## src/rtl/mem_port_arbiter.sv

```systemverilog
// mem_port_arbiter
//   Shares one single-port synchronous memory between the instruction-fetch
//   port and the data port of a processor core. One transaction is served at
//   a time. Data accesses win arbitration, but a starvation counter forces a
//   fetch grant after STARVE_LIMIT consecutive data grants made while a fetch
//   was pending. Each completed transaction produces a one-cycle Done pulse on
//   the owning port. All outputs are registered.
//
// Ports
//   Clock, Resetn            clock (rising edge), asynchronous active-low reset
//   InstrReq/InstrAddr       fetch request and address (held until InstrDone)
//   InstrIn/InstrDone        fetched word and its one-cycle completion pulse
//   ReadData/WriteData       data load/store request (held until DataDone)
//   DataAddr/DataOut         data address and store data from the core
//   DataIn/DataDone          load result and its one-cycle completion pulse
//   MemEn/MemWe              memory strobe (one cycle per access) and write enable
//   MemAddr/MemWrData        memory address and write data (held until next grant)
//   MemRdData                read data, valid MEM_LATENCY cycles after MemEn
//   ProtErr                  sticky flag: load and store requested together
module mem_port_arbiter #(
    parameter int WORD_SIZE    = 16,
    parameter int ADDR_BITS    = 16,
    parameter int MEM_LATENCY  = 2,
    parameter int STARVE_LIMIT = 4
) (
    input  logic                 Clock,
    input  logic                 Resetn,
    input  logic                 InstrReq,
    input  logic [ADDR_BITS-1:0] InstrAddr,
    output logic [WORD_SIZE-1:0] InstrIn,
    output logic                 InstrDone,
    input  logic                 ReadData,
    input  logic                 WriteData,
    input  logic [ADDR_BITS-1:0] DataAddr,
    input  logic [WORD_SIZE-1:0] DataOut,
    output logic [WORD_SIZE-1:0] DataIn,
    output logic                 DataDone,
    output logic                 MemEn,
    output logic                 MemWe,
    output logic [ADDR_BITS-1:0] MemAddr,
    output logic [WORD_SIZE-1:0] MemWrData,
    input  logic [WORD_SIZE-1:0] MemRdData,
    output logic                 ProtErr
);

    localparam int WCW = $clog2(MEM_LATENCY + 1);
    localparam int SCW = $clog2(STARVE_LIMIT + 1);
    localparam logic [WCW-1:0] LAT  = WCW'(MEM_LATENCY);
    localparam logic [SCW-1:0] SLIM = SCW'(STARVE_LIMIT);

    typedef enum logic [1:0] {
        S_IDLE  = 2'd0,
        S_ISSUE = 2'd1,
        S_WAIT  = 2'd2,
        S_RESP  = 2'd3
    } state_t;

    state_t                 state_q, state_d;
    logic                   owner_data_q, owner_data_d;   // 1: data port owns the access
    logic                   is_wr_q, is_wr_d;
    logic [WCW-1:0]         wait_q, wait_d;
    logic [SCW-1:0]         starve_q, starve_d;
    logic                   mem_en_q, mem_en_d;
    logic                   mem_we_q, mem_we_d;
    logic [ADDR_BITS-1:0]   mem_addr_q, mem_addr_d;
    logic [WORD_SIZE-1:0]   mem_wdata_q, mem_wdata_d;
    logic [WORD_SIZE-1:0]   instr_in_q, instr_in_d;
    logic [WORD_SIZE-1:0]   data_in_q, data_in_d;
    logic                   instr_done_q, instr_done_d;
    logic                   data_done_q, data_done_d;
    logic                   prot_err_q, prot_err_d;

    logic                   data_req;
    logic                   fetch_win;

    assign data_req  = ReadData | WriteData;
    // Fetch wins when it is alone, or when data has already taken its quota
    // of consecutive grants while the fetch waited.
    assign fetch_win = InstrReq & (~data_req | (starve_q == SLIM));

    always_comb begin
        state_d      = state_q;
        owner_data_d = owner_data_q;
        is_wr_d      = is_wr_q;
        wait_d       = wait_q;
        starve_d     = starve_q;
        mem_en_d     = 1'b0;
        mem_we_d     = 1'b0;
        mem_addr_d   = mem_addr_q;
        mem_wdata_d  = mem_wdata_q;
        instr_in_d   = instr_in_q;
        data_in_d    = data_in_q;
        instr_done_d = 1'b0;
        data_done_d  = 1'b0;
        prot_err_d   = prot_err_q;

        unique case (state_q)
            S_IDLE: begin
                if (ReadData && WriteData) begin
                    prot_err_d = 1'b1;
                end
                if (fetch_win) begin
                    owner_data_d = 1'b0;
                    is_wr_d      = 1'b0;
                    mem_addr_d   = InstrAddr;
                    mem_en_d     = 1'b1;
                    starve_d     = '0;
                    state_d      = S_ISSUE;
                end else if (data_req) begin
                    // A simultaneous load+store is executed as a store.
                    owner_data_d = 1'b1;
                    is_wr_d      = WriteData;
                    mem_addr_d   = DataAddr;
                    mem_en_d     = 1'b1;
                    mem_we_d     = WriteData;
                    if (WriteData) begin
                        mem_wdata_d = DataOut;
                    end
                    if (!InstrReq) begin
                        starve_d = '0;
                    end else if (starve_q != SLIM) begin
                        starve_d = starve_q + 1'b1;
                    end
                    state_d = S_ISSUE;
                end else begin
                    starve_d = '0;
                end
            end
            S_ISSUE: begin
                if (is_wr_q) begin
                    data_done_d = 1'b1;
                    state_d     = S_RESP;
                end else begin
                    wait_d  = WCW'(1);
                    state_d = S_WAIT;
                end
            end
            S_WAIT: begin
                if (wait_q == LAT) begin
                    if (owner_data_q) begin
                        data_in_d   = MemRdData;
                        data_done_d = 1'b1;
                    end else begin
                        instr_in_d   = MemRdData;
                        instr_done_d = 1'b1;
                    end
                    state_d = S_RESP;
                end else begin
                    wait_d = wait_q + 1'b1;
                end
            end
            S_RESP: begin
                state_d = S_IDLE;
            end
            default: begin
                state_d = S_IDLE;
            end
        endcase
    end

    always_ff @(posedge Clock or negedge Resetn) begin
        if (!Resetn) begin
            state_q      <= S_IDLE;
            owner_data_q <= 1'b0;
            is_wr_q      <= 1'b0;
            wait_q       <= '0;
            starve_q     <= '0;
            mem_en_q     <= 1'b0;
            mem_we_q     <= 1'b0;
            mem_addr_q   <= '0;
            mem_wdata_q  <= '0;
            instr_in_q   <= '0;
            data_in_q    <= '0;
            instr_done_q <= 1'b0;
            data_done_q  <= 1'b0;
            prot_err_q   <= 1'b0;
        end else begin
            state_q      <= state_d;
            owner_data_q <= owner_data_d;
            is_wr_q      <= is_wr_d;
            wait_q       <= wait_d;
            starve_q     <= starve_d;
            mem_en_q     <= mem_en_d;
            mem_we_q     <= mem_we_d;
            mem_addr_q   <= mem_addr_d;
            mem_wdata_q  <= mem_wdata_d;
            instr_in_q   <= instr_in_d;
            data_in_q    <= data_in_d;
            instr_done_q <= instr_done_d;
            data_done_q  <= data_done_d;
            prot_err_q   <= prot_err_d;
        end
    end

    assign InstrIn   = instr_in_q;
    assign InstrDone = instr_done_q;
    assign DataIn    = data_in_q;
    assign DataDone  = data_done_q;
    assign MemEn     = mem_en_q;
    assign MemWe     = mem_we_q;
    assign MemAddr   = mem_addr_q;
    assign MemWrData = mem_wdata_q;
    assign ProtErr   = prot_err_q;

endmodule

```

## config.mk

```make
export PLATFORM = ihp-sg13g2
export DESIGN_NAME = mem_port_arbiter
export DESIGN_NICKNAME = d
export VERILOG_FILES = /design/src/rtl/mem_port_arbiter.sv
export SDC_FILE = /design/constraint.sdc
export NUM_CORES = 1
export LEC_CHECK = 0
export ABC_CLOCK_PERIOD_IN_PS = 2500
export BUFFER_PORTS_ARGS = -buffer_cell sg13g2_buf_2
export CORE_ASPECT_RATIO = 1.1
export CORE_UTILIZATION = 53
export CTS_CLUSTER_SIZE = 8
export DETAILED_ROUTE_END_ITERATION = 10
export GPL_TIMING_DRIVEN = 1
export HOLD_SLACK_MARGIN = 0.12
export PLACE_DENSITY = 0.87
export SLEW_MARGIN = 20
export SYNTH_ARGS = -nofsm -noshare
export SYNTH_HDL_FRONTEND = slang
export SYNTH_SLANG_ARGS = --single-unit
export TNS_END_PERCENT = 10
```

## constraint.sdc

```tcl
create_clock -name Clock -period 2.5 [get_ports Clock]
set_input_delay 0.25 -clock Clock [delete_from_list [all_inputs] [get_ports Clock]]
set_output_delay 0.25 -clock Clock [all_outputs]
set_load 0.01 [all_outputs]
```

Word level (Yosys, flattened, before mapping):

Index checks and enable logic that the tools add are counted.
W data, S select, Z words.

* add/sub/neg operators: 2
* eq/ne operators: 11
* mux-type cells: 31
* bitwise operators: 6
* reduce and logical (&&, ||, !) cells: 12

Operators with widths (count)
* $mux W16: 2
* $mux W1: 17
* $mux W3: 4
* $mux W2: 5
* $reduce_and A3 Y1: 3
* $pmux W2 S4: 1
* $reduce_and A2 Y1: 4
* $eq A2 B2 Y1 const B: 3
* $ne A2 B2 Y1 const B: 3
* $ne A3 B3 Y1 const B: 2
* $ne A4 B2 Y1 const B: 1
* $pmux W2 S2: 1
* $reduce_and A4 Y1: 1
* $reduce_bool A2 Y1: 2
* $add A3 B1 Y3 const B: 1
* $eq A3 B3 Y1 const B: 1
* $not A1 Y1: 3
* $add A2 B1 Y2 const B: 1
* $eq A2 B1 Y1 const B: 1
* $logic_not A2 Y1: 1
* $or A1 B1 Y1: 2
* $pmux W1 S2: 1
* $and A1 B1 Y1: 1
* $logic_and A1 B1 Y1: 1

* bits in registers: 78
* input port bits: 69
* output and inout port bits: 69
* logic and storage cells: 76

Logic depth before layout (Yosys ltp):

Gate-level depths: netlist of run 1.

* word-level depth: 6
* depth in mapped cells: 7
* depth with buffers taken out: 4

Least setup slack after synthesis of run 1:

Ideal clock, no wire load.

* path kind: reg2reg
* from: register state_q[1]
* to: register instr_in_q[10], in the netlist InstrIn[10]
* library setup time: 0.122 ns
* arrival: 0.993 ns
* data required time: 2.378 ns
* setup slack: 1.385 ns
* cell stages (with the launch flop): 6
* buffers on the path: 1
* period minus slack after synthesis: 1.115 ns
* cells stage by stage: dfrbpq_1 nor2b_2 nand3_1 nor2_2 buf_8 mux2_1

* longest elaborated chain between the ends: 2

Ends and longest elaborated chain
* start: declaration: RTL line 58 `state_t state_q, state_d;`
* start signal: assignment: RTL line 178 `state_q <= state_d;`
* $eq A2 B2 Y1: RTL line 97 `unique case (state_q)`
* $reduce_and A3 Y1 (no source line)
* end signal: assignment: RTL line 187 `instr_in_q <= instr_in_d;`
* end: declaration: RTL line 67 `logic [WORD_SIZE-1:0] instr_in_q, instr_in_d;`

Every way passes these cells.
A chain may end at the register's enable or synchronous reset.

Worst setup path after layout of run 1:

* from: input port ReadData
* to: register mem_wdata_q[10], in the netlist MemWrData[10]

* longest elaborated chain between the ends: 6

Ends and longest elaborated chain
* start: declaration: RTL line 32 `input logic ReadData,`
* $or A1 B1 Y1 *: RTL line 76 `assign data_req = ReadData | WriteData;`
* $not A1 Y1: RTL line 79 `assign fetch_win = InstrReq & (~data_req | (starve_q == SLIM));`
* $or A1 B1 Y1: RTL line 79
* $and A1 B1 Y1: RTL line 79
* $not A1 Y1 (no source line)
* $reduce_and A4 Y1 (no source line) *
* end signal: assignment: RTL line 186 `mem_wdata_q <= mem_wdata_d;`
* end: declaration: RTL line 66 `logic [WORD_SIZE-1:0] mem_wdata_q, mem_wdata_d;`

Mark *: on every way between the ends. The rest lies on a longest branch, timed or not.

==> key figures, run 1 <==
Status
  – Status: finished, violations left
  – Failing checks: fanout limit

GRT
  – First-pass GRT wire length: 18100 um
  – Initial antenna violation count: 0
  – Congestion Overflow GR: 0
  – Pin count of the biggest net entering global routing: 17
  – GRT Total Usage: 8.36%
  – Number of global-route vias before repair: 2533

Detailed routing
  – DRT iter0 DRCs: 121
  – Routed WL: 12500 um
  – DR WL/cell: 29.7 um
  – Drt first pass iters: 4
  – DRC viols: 0
  – Metal3 Wirelength: 5910 um
  – DRT Metal2 WL: 6520 um
  – Post-route ant nets: 0
  – Wire length on Metal4: 58 um
  – Routed vias/inst: 5.60
  – Vias: 2351

CTS
  – Clk pin slew, worst setup/hold paths: 0.03 ns
  – Num CTS Buffers: 17
  – Clock Latency Late Sink: 0.33 ns
  – CTS tree: done
  – Root Buffer: buf_4
  – Setup bufs post-CTS: 0
  – Num Clock Sinks: 78
  – H-tree levels: 4
  – Clock Path Buffers: 2

Die
  – Initial Util: 55.8%
  – Floorplan row count: 28
  – TAP cells: 0
  – Die area: 19800 sq um
  – Core area: 10600 sq um
  – Ports: 138
  – Die H: 146 um
  – Die Wd: 136 um

Pwr
  – Cell Int Power: 3750 uW
  – Sw Share: 22.2%
  – Sequential share of power: 56.3%
  – Power share of the clock group: 16.3%
  – Pwr dens: 594 nW/um^2
  – VDD IR-drop max: 6.45 mV
  – Switch Pwr: 1070 uW
  – Pleak: 0.236 uW
  – Comb power frac: 27.4%

Finish
  – Layout area overhead: 37.0%
  – Layout cell share with drive strength beyond 1: 39.0%
  – Ant diodes: 0
  – Final non-filler cell area: 8110 sq um
  – Fin nets: 489

Setup path
  – Req. time, crit path: 2.71 ns
  – Worst r2r src: starve_q[1]$_DFFE_PN0P_
  – Cells along the critical path: dlygate4sd3_1 -> buf_2 -> nor2_1 -> a22oi_1 -> nand3_1 -> buf_1 -> mux2_1
  – Crit-path max cell delay: 0.41 ns
  – R2R depth: 5
  – Crit path launch type: input pin
  – Crit path DAT: 1.79 ns
  – Setup crit end kind: flip-flop
  – Crit-path max FO: 8
  – Slowest CP cell: nand3_1
  – Worst setup path startpoint: ReadData
  – Critical path type: input pin to flip-flop

Timing
  – # setup viols final: 0
  – Pins over their fanout limit: 1
  – Clock Skew: 0.00632 ns
  – Final Critical Period: 1.58 ns
  – Hold Violations, Final: 0
  – Slew Viols, Final: 0
  – Slew HR: 83.8%
  – Fmax: 633 MHz
  – Worst Max-Slew Pin Slew: 0.406 ns
  – Unrepaired setup endpoints after global routing: no
  – Fin crit share: 63.2%
  – Fin Setup TNS: 0 ns

Job
  – Max Cap Violations: 0

Logic synthesis
  – Netlist cell types: 27
  – Synth warnings: 1
  – Post-Syn Instances: 217
  – Post-synthesis register bit count: 78
  – Register area share after synthesis: 64.5%
  – Post-synthesis net count: 286
  – Post-Syn Area per Cell: 27.3 sq um
  – Synthesized cell area: 5920 sq um

Worst hold path
  – Min-delay worst type: input pin to asynchronous set/reset pin

Placement
  – GP Congestion: 0.576
  – PortBufs: 137
  – Placed Area: 7150 sq um
  – Detailed Place HPWL: 9040 um
-- layout by cell type, fill, tap and decap left out --
master / instances
dfrbpq_1: 78
buf_4: 1
nor4_1: 1
mux2_2: 7
nand3b_1: 1
a221oi_1: 1
buf_8: 16
a22oi_1: 2
o21ai_1: 7
or4_1: 1
nand2b_1: 2
nor2b_2: 1
or2_2: 1
dlygate4sd3_1: 34
mux2_1: 74
nor2_2: 1
inv_1: 6
buf_2: 137
nor2b_1: 2
xor2_1: 1
nor3_1: 1
a21o_1: 2
a21oi_1: 2
nand3_1: 4
nand4_1: 1
nand2_1: 3
nor2_1: 10
buf_1: 23
-- metrics by stage --
| stage | setup slack, ns | utilization (%) | hold WS, ns | std cells | power, uW |
|---|---|---|---|---|---|
| floorplan | 1.39 | - | 0.276 | 217 | 3450 |
| global placement | 1.07 | 67.4 | 0.276 | 367 | 3960 |
| detailed placement | 0.980 | 67.4 | 0.282 | 367 | 4000 |
| CTS | 0.991 | 75.3 | 0.121 | 413 | 4830 |
| global route | 0.887 | 76.4 | 0.126 | 420 | 5040 |
| finish | 0.920 | 76.4 | 0.155 | 420 | 4820 |
-- cell usage after synthesis, drive strengths merged --
master / count / area, sq um
nand3b: 1 / 12.7
nand2: 3 / 21.8
a21o: 2 / 25.4
or2: 1 / 10.9
mux2: 81 / 1480
o21ai: 7 / 63.5
or4: 1 / 14.5
nor2: 11 / 83.5
nor2b: 3 / 30.8
a22oi: 2 / 21.7
nor3: 1 / 9.07
xor2: 1 / 14.5
nand3: 4 / 36.3
nand2b: 2 / 18.1
inv: 4 / 21.8
buf: 10 / 178
a221oi: 1 / 14.5
dfrbpq: 78 / 3820
nor4: 1 / 10.9
nand4: 1 / 10.9
a21oi: 2 / 18.1
-- layer usage --
layer | vias to the layer above | track usage (%) | part of all wire [%]
Metal1 | 1245 | - | -
Metal2 | 1088 | 19.7 | 52
Metal3 | 18 | 14.2 | 47
Metal4 | 0 | 0 | 0.46
Metal5 | - | 0 | 0
-- critical path: cells and delay by family --
family | cells | cell delay [ns]
buffers and inverters | 3 | 0.71
muxes | 1 | 0.18
and+or+nand+nor | 2 | 0.45
AOI/OAI and AO/OA | 1 | 0.20
-- path summary, 6_finish.rpt --
check                                             to  slack, ns
min reg2reg                      ProtErr$_DFFE_PN0P_       0.28
max                        MemWrData[10]$_DFFE_PN0P_       0.92
max reg2reg                MemWrData[10]$_DFFE_PN0P_       1.01
min                          starve_q[2]$_DFFE_PN0P_       0.16
min in group Clock            MemAddr[7]$_DFFE_PN0P_       0.20
max in group asynchronous        InstrDone$_DFF_PN0_       1.57
-- power by group through the flow --
stage	logic (uW)	registers, uW	clock network [uW]
detailed placement	1280	2720	0
finish	1320	2710	786
floorplan	668	2780	0
global route	1420	2760	854
global placement	1250	2710	0
CTS	1320	2710	804
-- sequential cells by signal (all words and copies together), names as in the netlist --
signal,cells
owner_data_q,1
ProtErr,1
MemEn,1
is_wr_q,1
wait_q,2
starve_q,3
DataIn,16
DataDone,1
InstrIn,16
MemAddr,16
state_q,2
MemWe,1
InstrDone,1
MemWrData,16
-- cell families after synthesis --
logic type,share of synthesized area (%)
flip-flops,64.5
XOR/XNOR,0.245
AND/OR/NAND/NOR,4.38
multiplexers,25.0
buffers and inverters,3.37
AO/OA/AOI/OAI,2.42
-- what timing repair did --
item / 4_1_cts / 5_1_grt
setup endpoints to repair: 0 / 0
hold buffers: 27 / 7
gates resized for setup: 0 / 0
endpoints found under the hold margin: 33 / 13
-- layout make-up --
cell class | count | area (sq um)
timing repair buffer | 194 | 1970
sequential | 78 | 3820
clock inverter | 2 | 10.9
clock buffer | 17 | 392
inverter | 4 | 21.8
multi-input combinational | 125 | 1900
fill | 385 | 2510
Note: power is estimated with default switching activity, not from simulation.
==> run 2, diff against run 1 <==
- ABC_AREA: not set -> 1
- ABC_CLOCK_PERIOD_IN_PS: 2500 -> 1470
- CORE_UTILIZATION: 53 -> 50
- PLACE_DENSITY: 0.87 -> 0.81
- clock period: 2.5 -> 1.47 ns (I/O delays scaled with it)
==> run 2 against run 1 <==
Against the previous run: die area increased by 9.4%; critical path depth rose by 5; the flow still finishes with violations (fanout limit); worst setup slack worse by 0.87 ns; sequential power rose by 69%; critical endpoint is now MemAddr[0]$_DFFE_PN0P_; largest cell class unchanged; sequential cell count unchanged; utilization is 0.12 points higher; first-iteration DRC count is 78% higher; synthesized cell count rose by 81%; highest routed layer unchanged; area after synthesis grew 6.3%; critical path type unchanged.
==> key figures, run 2 <==
Finish
  – Fill count: 484
  – Commonest non-fill, non-tap cells in the layout: buf_2 (144), nand2_1 (120), dfrbpq_1 (78)
  – Layout area overhead: 46.9%
  – Ant diodes: 0
  – Fin nets: 716
  – Commonest non-fill, non-tap cell in the layout: buf_2
  – Final non-filler cell area: 9240 sq um
  – Layout cell share with drive strength beyond 1: 25.8%

Logic synthesis
  – Combinational family with the most area after synthesis: simple AND/OR/NAND/NOR gates
  – Post-synthesis register bit count: 78
  – Synth warnings: 1
  – Ys flop type: dfrbpq_1
  – Compound-Gate Fraction of Synth Area: 6.08%
  – Simple-gate area share of the yosys netlist: 24.2%
  – Netlist cell types: 22
  – Register area share after synthesis: 60.7%
  – Synth cell count leaders: nand2_1 (120), dfrbpq_1 (78), inv_1 (61)
  – Post-synthesis xor/xnor area fraction: 0.461%
  – Post-synthesis net count: 462
  – Yosys top cell area share: 60.7%
  – Synth area leaders: dfrbpq_1 (61%), nand2_1 (14%), o21ai_1 (5.3%)
  – Post-Syn Area per Cell: 16.0 sq um
  – Post-Syn Instances: 393
  – Mux share of post-synthesis cell area: 0%
  – Post-synth top area cell: dfrbpq_1
  – Synthesized cell area: 6290 sq um
  – Top-count cell post-synth: nand2_1

GRT
  – Number of global-route vias before repair: 3543
  – First-pass GRT wire length: 24900 um
  – Pin count of the biggest net entering global routing: 17
  – GRT Total Usage: 10.4%
  – Congestion Overflow GR: 0
  – Initial antenna violation count: 0

Detailed routing
  – Post-route ant nets: 0
  – DR WL/cell: 25.5 um
  – Vias: 3591
  – Drt first pass iters: 4
  – Routed WL: 16500 um
  – Routed vias/inst: 5.55
  – DRC viols: 0
  – DRT iter0 DRCs: 215

CTS
  – Clk pin slew, worst setup/hold paths: 0.03 ns
  – Num Clock Sinks: 78
  – CTS tree: done
  – Clock Path Buffers: 2
  – H-tree levels: 4
  – Num CTS Buffers: 17
  – Root Buffer: buf_4
  – Clock Latency Late Sink: 0.34 ns

Die
  – TAP cells: 0
  – Die area: 21700 sq um
  – Ports: 138
  – Die Wd: 142 um
  – Floorplan row count: 30
  – Core area: 12100 sq um
  – Initial Util: 52.1%
  – Die H: 153 um

Timing
  – # setup viols final: 0
  – Slew Viols, Final: 0
  – Clock Skew: 0.00581 ns
  – Hold Violations, Final: 0
  – Fin crit share: 96.6%
  – Worst Max-Slew Pin Slew: 0.234 ns
  – Slew HR: 90.7%
  – Fmax: 704 MHz
  – Pins over their fanout limit: 1
  – Final Critical Period: 1.42 ns

Worst hold path
  – Min-delay worst type: input pin to flip-flop

Setup path
  – Slowest CP cell: dlygate4sd3_1
  – Setup crit end kind: flip-flop
  – Critical path type: input pin to flip-flop
  – Crit path max-delay family: buffers and inverters
  – Crit-path max cell delay: 0.38 ns
  – Crit path DAT: 1.64 ns
  – Crit path launch type: input pin
  – WP buf/inv: 6
  – Req. time, crit path: 1.69 ns
  – Crit-path max FO: 6
  – Cells along the critical path: dlygate4sd3_1 -> buf_2 -> nor2_2 -> inv_1 -> nand2_2 -> nand2_2 -> buf_2 -> buf_1 -> nand2_1 -> nand3_1 -> nand2_1 -> dlygate4sd3_1

Status
  – Failing checks: fanout limit
  – Status: finished, violations left

Placement
  – Detailed Place HPWL: 10700 um
  – PortBufs: 137
  – Placed Area: 7670 sq um
  – GP Congestion: 0.584

Pwr
  – Pleak: 0.261 uW
  – Pwr dens: 885 nW/um^2
  – Total chip power: 8180 uW
  – VDD IR-drop max: 13.5 mV

Job
  – Max Cap Violations: 0
-- run 2: final timing paths --
path	end	start	cells past startpoint	slack, ns
max in group asynchronous	DataIn[15]$_DFFE_PN0P_	Resetn	4	0.59
worst max register to register	MemAddr[0]$_DFFE_PN0P_	starve_q[1]$_DFFE_PN0P_	10	0.09
worst max-delay path	MemAddr[0]$_DFFE_PN0P_	ReadData	12	0.05
worst min register to register	MemWrData[10]$_DFFE_PN0P_	MemWrData[10]$_DFFE_PN0P_	2	0.29
worst min-delay path	MemWrData[10]$_DFFE_PN0P_	WriteData	4	0.15
min in group asynchronous	MemWrData[6]$_DFFE_PN0P_	Resetn	2	0.41
-- run 2: stage by stage --
stage	TNS (ns)	hold slack, ns	util (%)	instances	setup WS, ns
6_report	0	0.153	76.5	647	0.0496
5_1_grt	-0.00736	0.150	76.5	647	-0.00736
4_1_cts	0	0.138	76.1	642	0.0171
3_5_place_dp	0	0.280	63.5	554	0.261
3_3_place_gp	0	0.275	63.5	554	0.312
2_1_floorplan	0	0.244	-	393	0.470
-- run 2: power by group --
group / switching, uW / internal [uW] / total [uW]
registers: 368 / 4210 / 4580
clock network: 538 / 824 / 1360
logic: 1190 / 1050 / 2240
-- run 2: layout make-up --
type,instances,area [sq um],share of cell area (%)
Clock buffer,17,392,4.24
Clock inverter,2,10.9,0.118
Timing Repair Buffer,256,2750,29.7
Multi-Input combinational cell,232,1940,20.9
Inverter,62,339,3.67
Sequential cell,78,3820,41.3
-- run 2: kinds of logic after synthesis --
kind of cell,count (synthesis)
AO/OA/AOI/OAI,41
XOR/XNOR,2
buffers and inverters,83
flip-flops,78
AND/OR/NAND/NOR,189
-- run 2: timing repair --
item / 4_1_cts / 5_1_grt
hold buffers: 69 / 0
setup endpoints to repair: 0 / 1
hold endpoints to repair: 71 / 0
setup buffers: 0 / 5
gates resized for setup: 0 / 4
-- run 2: worst reg2reg max path: cells and delay by family (launching register included) --
| kind | cells | stage delay [ns] |
|---|---|---|
| flops | 1 | 0.19 |
| buf+inv | 3 | 0.57 |
| simple gates | 7 | 0.48 |
-- run 2: metal layers --
metal   vias to the layer above  global-route usage [%]  wire length (um)
Metal1                     1810                       -                 -
Metal2                     1666                    27.7              9110
Metal3                      115                    14.9              6690
Metal4                        0                   0.249               688
Metal5                        -                       0                 0
==> run 3, diff against run 2 <==
- BUFFER_PORTS_ARGS: -buffer_cell sg13g2_buf_2 -> -buffer_cell sg13g2_buf_4
- GPL_ROUTABILITY_DRIVEN: not set -> 1
==> run 3 against run 2 <==
Against the previous run: the run still ends with fanout limit unresolved; maximum frequency up 5.2%; clock power about the same; global-route usage up 0.22 points; die area stayed put; power is 5.0% higher; sequential power rose by 0.9%; sequential cell count did not move; sequential share of layout area down 2.9 points; utilization grew 5.9 points; largest cell class unchanged; largest power group unchanged; highest routed layer is now Metal5.
==> key figures, run 3 (synthesized netlist as in run 2, its figures left out) <==
GRT
  – Number of global-route vias before repair: 3643
  – First-pass GRT wire length: 25700 um
  – Initial antenna violation count: 0
  – Pin count of the biggest net entering global routing: 17
  – Congestion Overflow GR: 0
  – GRT Total Usage: 10.6%

Setup path
  – Setup slack, reg-to-reg: 0.17 ns
  – R2R depth: 6
  – Crit path launch type: input pin
  – R2r endpoint: MemAddr[1]$_DFFE_PN0P_
  – Req. time, crit path: 1.68 ns
  – Worst setup path startpoint: WriteData
  – Crit path DAT: 1.56 ns
  – Setup crit end kind: flip-flop
  – Crit-path max FO: 8
  – Worst r2r src: state_q[1]$_DFFE_PN0P_
  – Critical path type: input pin to flip-flop

Finish
  – Layout area overhead: 58.2%
  – Commonest non-fill, non-tap cell in the layout: buf_4
  – Final non-filler cell area: 9950 sq um
  – Layout cell share with drive strength beyond 1: 25.4%
  – Ant diodes: 0
  – Commonest non-fill, non-tap cells in the layout: buf_4 (138), nand2_1 (120), dfrbpq_1 (78)
  – Fin cells: 642
  – Fin nets: 711

Detailed routing
  – DRC viols: 0
  – Metal3 Wirelength: 6830 um
  – DRT iter0 DRCs: 278
  – Post-route ant nets: 0
  – Drt first pass iters: 4
  – DR WL/cell: 25.8 um
  – Wire length on Metal4: 733 um
  – Routed vias/inst: 5.58
  – Vias: 3584
  – Routed WL: 16500 um
  – DRT Metal2 WL: 8980 um

Placement
  – GP Congestion: 0.574
  – Placed Area: 8430 sq um
  – # placed instances: 554
  – Detailed Place HPWL: 11100 um
  – PortBufs: 137

CTS
  – Clk pin slew, worst setup/hold paths: 0.03 ns
  – Num CTS Buffers: 17
  – Num Clock Sinks: 78
  – Root Buffer: buf_4
  – Cts repair resizes: 0
  – H-tree levels: 4
  – CTS tree: done
  – Clock Latency Late Sink: 0.33 ns
  – Clock Path Buffers: 2

Timing
  – Clock Skew: 0.00312 ns
  – Final Critical Period: 1.35 ns
  – Pins over their fanout limit: 1
  – Worst Max-Slew Pin Slew: 0.227 ns
  – Slew HR: 91.0%
  – Slew Viols, Final: 0
  – Unrepaired setup endpoints after global routing: no
  – Fin Setup TNS: 0 ns
  – # setup viols final: 0
  – Fmax: 740 MHz
  – Fin crit share: 91.9%
  – Hold Violations, Final: 0
  – Hold_ws: 0.291 ns

Die
  – TAP cells: 0
  – Core area: 12100 sq um
  – Die area: 21700 sq um
  – Die Wd: 142 um
  – Die H: 153 um
  – Initial Util: 52.1%
  – Ports: 138
  – Floorplan row count: 30

Pwr
  – Pwr dens: 863 nW/um^2
  – VDD IR-drop max: 11.0 mV
  – Pleak: 0.245 uW
  – Total chip power: 8590 uW

Status
  – Failing checks: fanout limit
  – Status: finished, violations left

Job
  – Max Cap Violations: 0

Worst hold path
  – Hold Crit Start: MemWrData[6]$_DFFE_PN0P_
  – Worst Hold Depth: 2
  – Hold Path End: MemWrData[6]$_DFFE_PN0P_
  – Min-delay worst type: flip-flop to flip-flop
## run 3: cell types whose count changed in the layout (fill, tap and decap cells not counted), sizes merged
cell         change
buf              -4
dlygate4sd3      -1
## run 3: cell type report
cell class / instances / area (sq um)
Sequential cell: 78 / 3820
Clock inverter: 2 / 10.9
Multi-Input combinational cell: 232 / 1940
Inverter: 62 / 339
Timing Repair Buffer: 251 / 3450
Clock buffer: 17 / 392
Fill cell: 405 / 2130
## run 3: layer usage
| layer | track usage (%) | up-vias | part of all wire [%] |
|---|---|---|---|
| Metal5 | 0 | - | 0.0060 |
| Metal2 | 28.7 | 1642 | 54 |
| Metal3 | 14.9 | 136 | 41 |
| Metal1 | - | 1804 | - |
| Metal4 | 0.187 | 2 | 4.4 |
## run 3: what timing repair did
action,CTS,global route
hold buffers,68,0
setup endpoints to repair,0,2
setup buffers,0,1
endpoints found under the hold margin,74,0
## run 3: how the worst max path moves through the flow
| stage | slack (ns) | end | cells past startpoint |
|---|---|---|---|
| 6_report | 0.12 | MemAddr[1]$_DFFE_PN0P_ | 11 |
| 5_1_grt | 0.05 | MemAddr[1]$_DFFE_PN0P_ | 11 |
| 4_1_cts | 0.07 | MemAddr[1]$_DFFE_PN0P_ | 11 |
| 3_5_place_dp | 0.23 | MemWrData[4]$_DFFE_PN0P_ | 7 |
| 3_3_place_gp | 0.29 | MemWrData[9]$_DFFE_PN0P_ | 7 |
| 2_1_floorplan | 0.47 | MemWrData[6]$_DFFE_PN0P_ | 7 |
## run 3: critical path: stages
cell and delay [ns]:
dlygate4sd3_1 0.36, buf_4 0.10, nor2_2 0.09, inv_1 0.06, nand2_2 0.09, nand2_2 0.07
buf_1 0.10, nand2_1 0.04, nand3_1 0.06, dlygate4sd3_1 0.39, nand2_1 0.04
## run 3: through the flow
stage | utilization [%] | setup WS, ns
4_1_cts | 82.3 | 0.0715
6_report | 82.4 | 0.119
3_3_place_gp | 69.8 | 0.293
3_5_place_dp | 69.8 | 0.231
5_1_grt | 82.4 | 0.0527
2_1_floorplan | - | 0.470
## run 3: report_power, final
part | switching [uW] | internal, uW
logic | 1190 | 1430
registers | 402 | 4210
clock network | 534 | 823
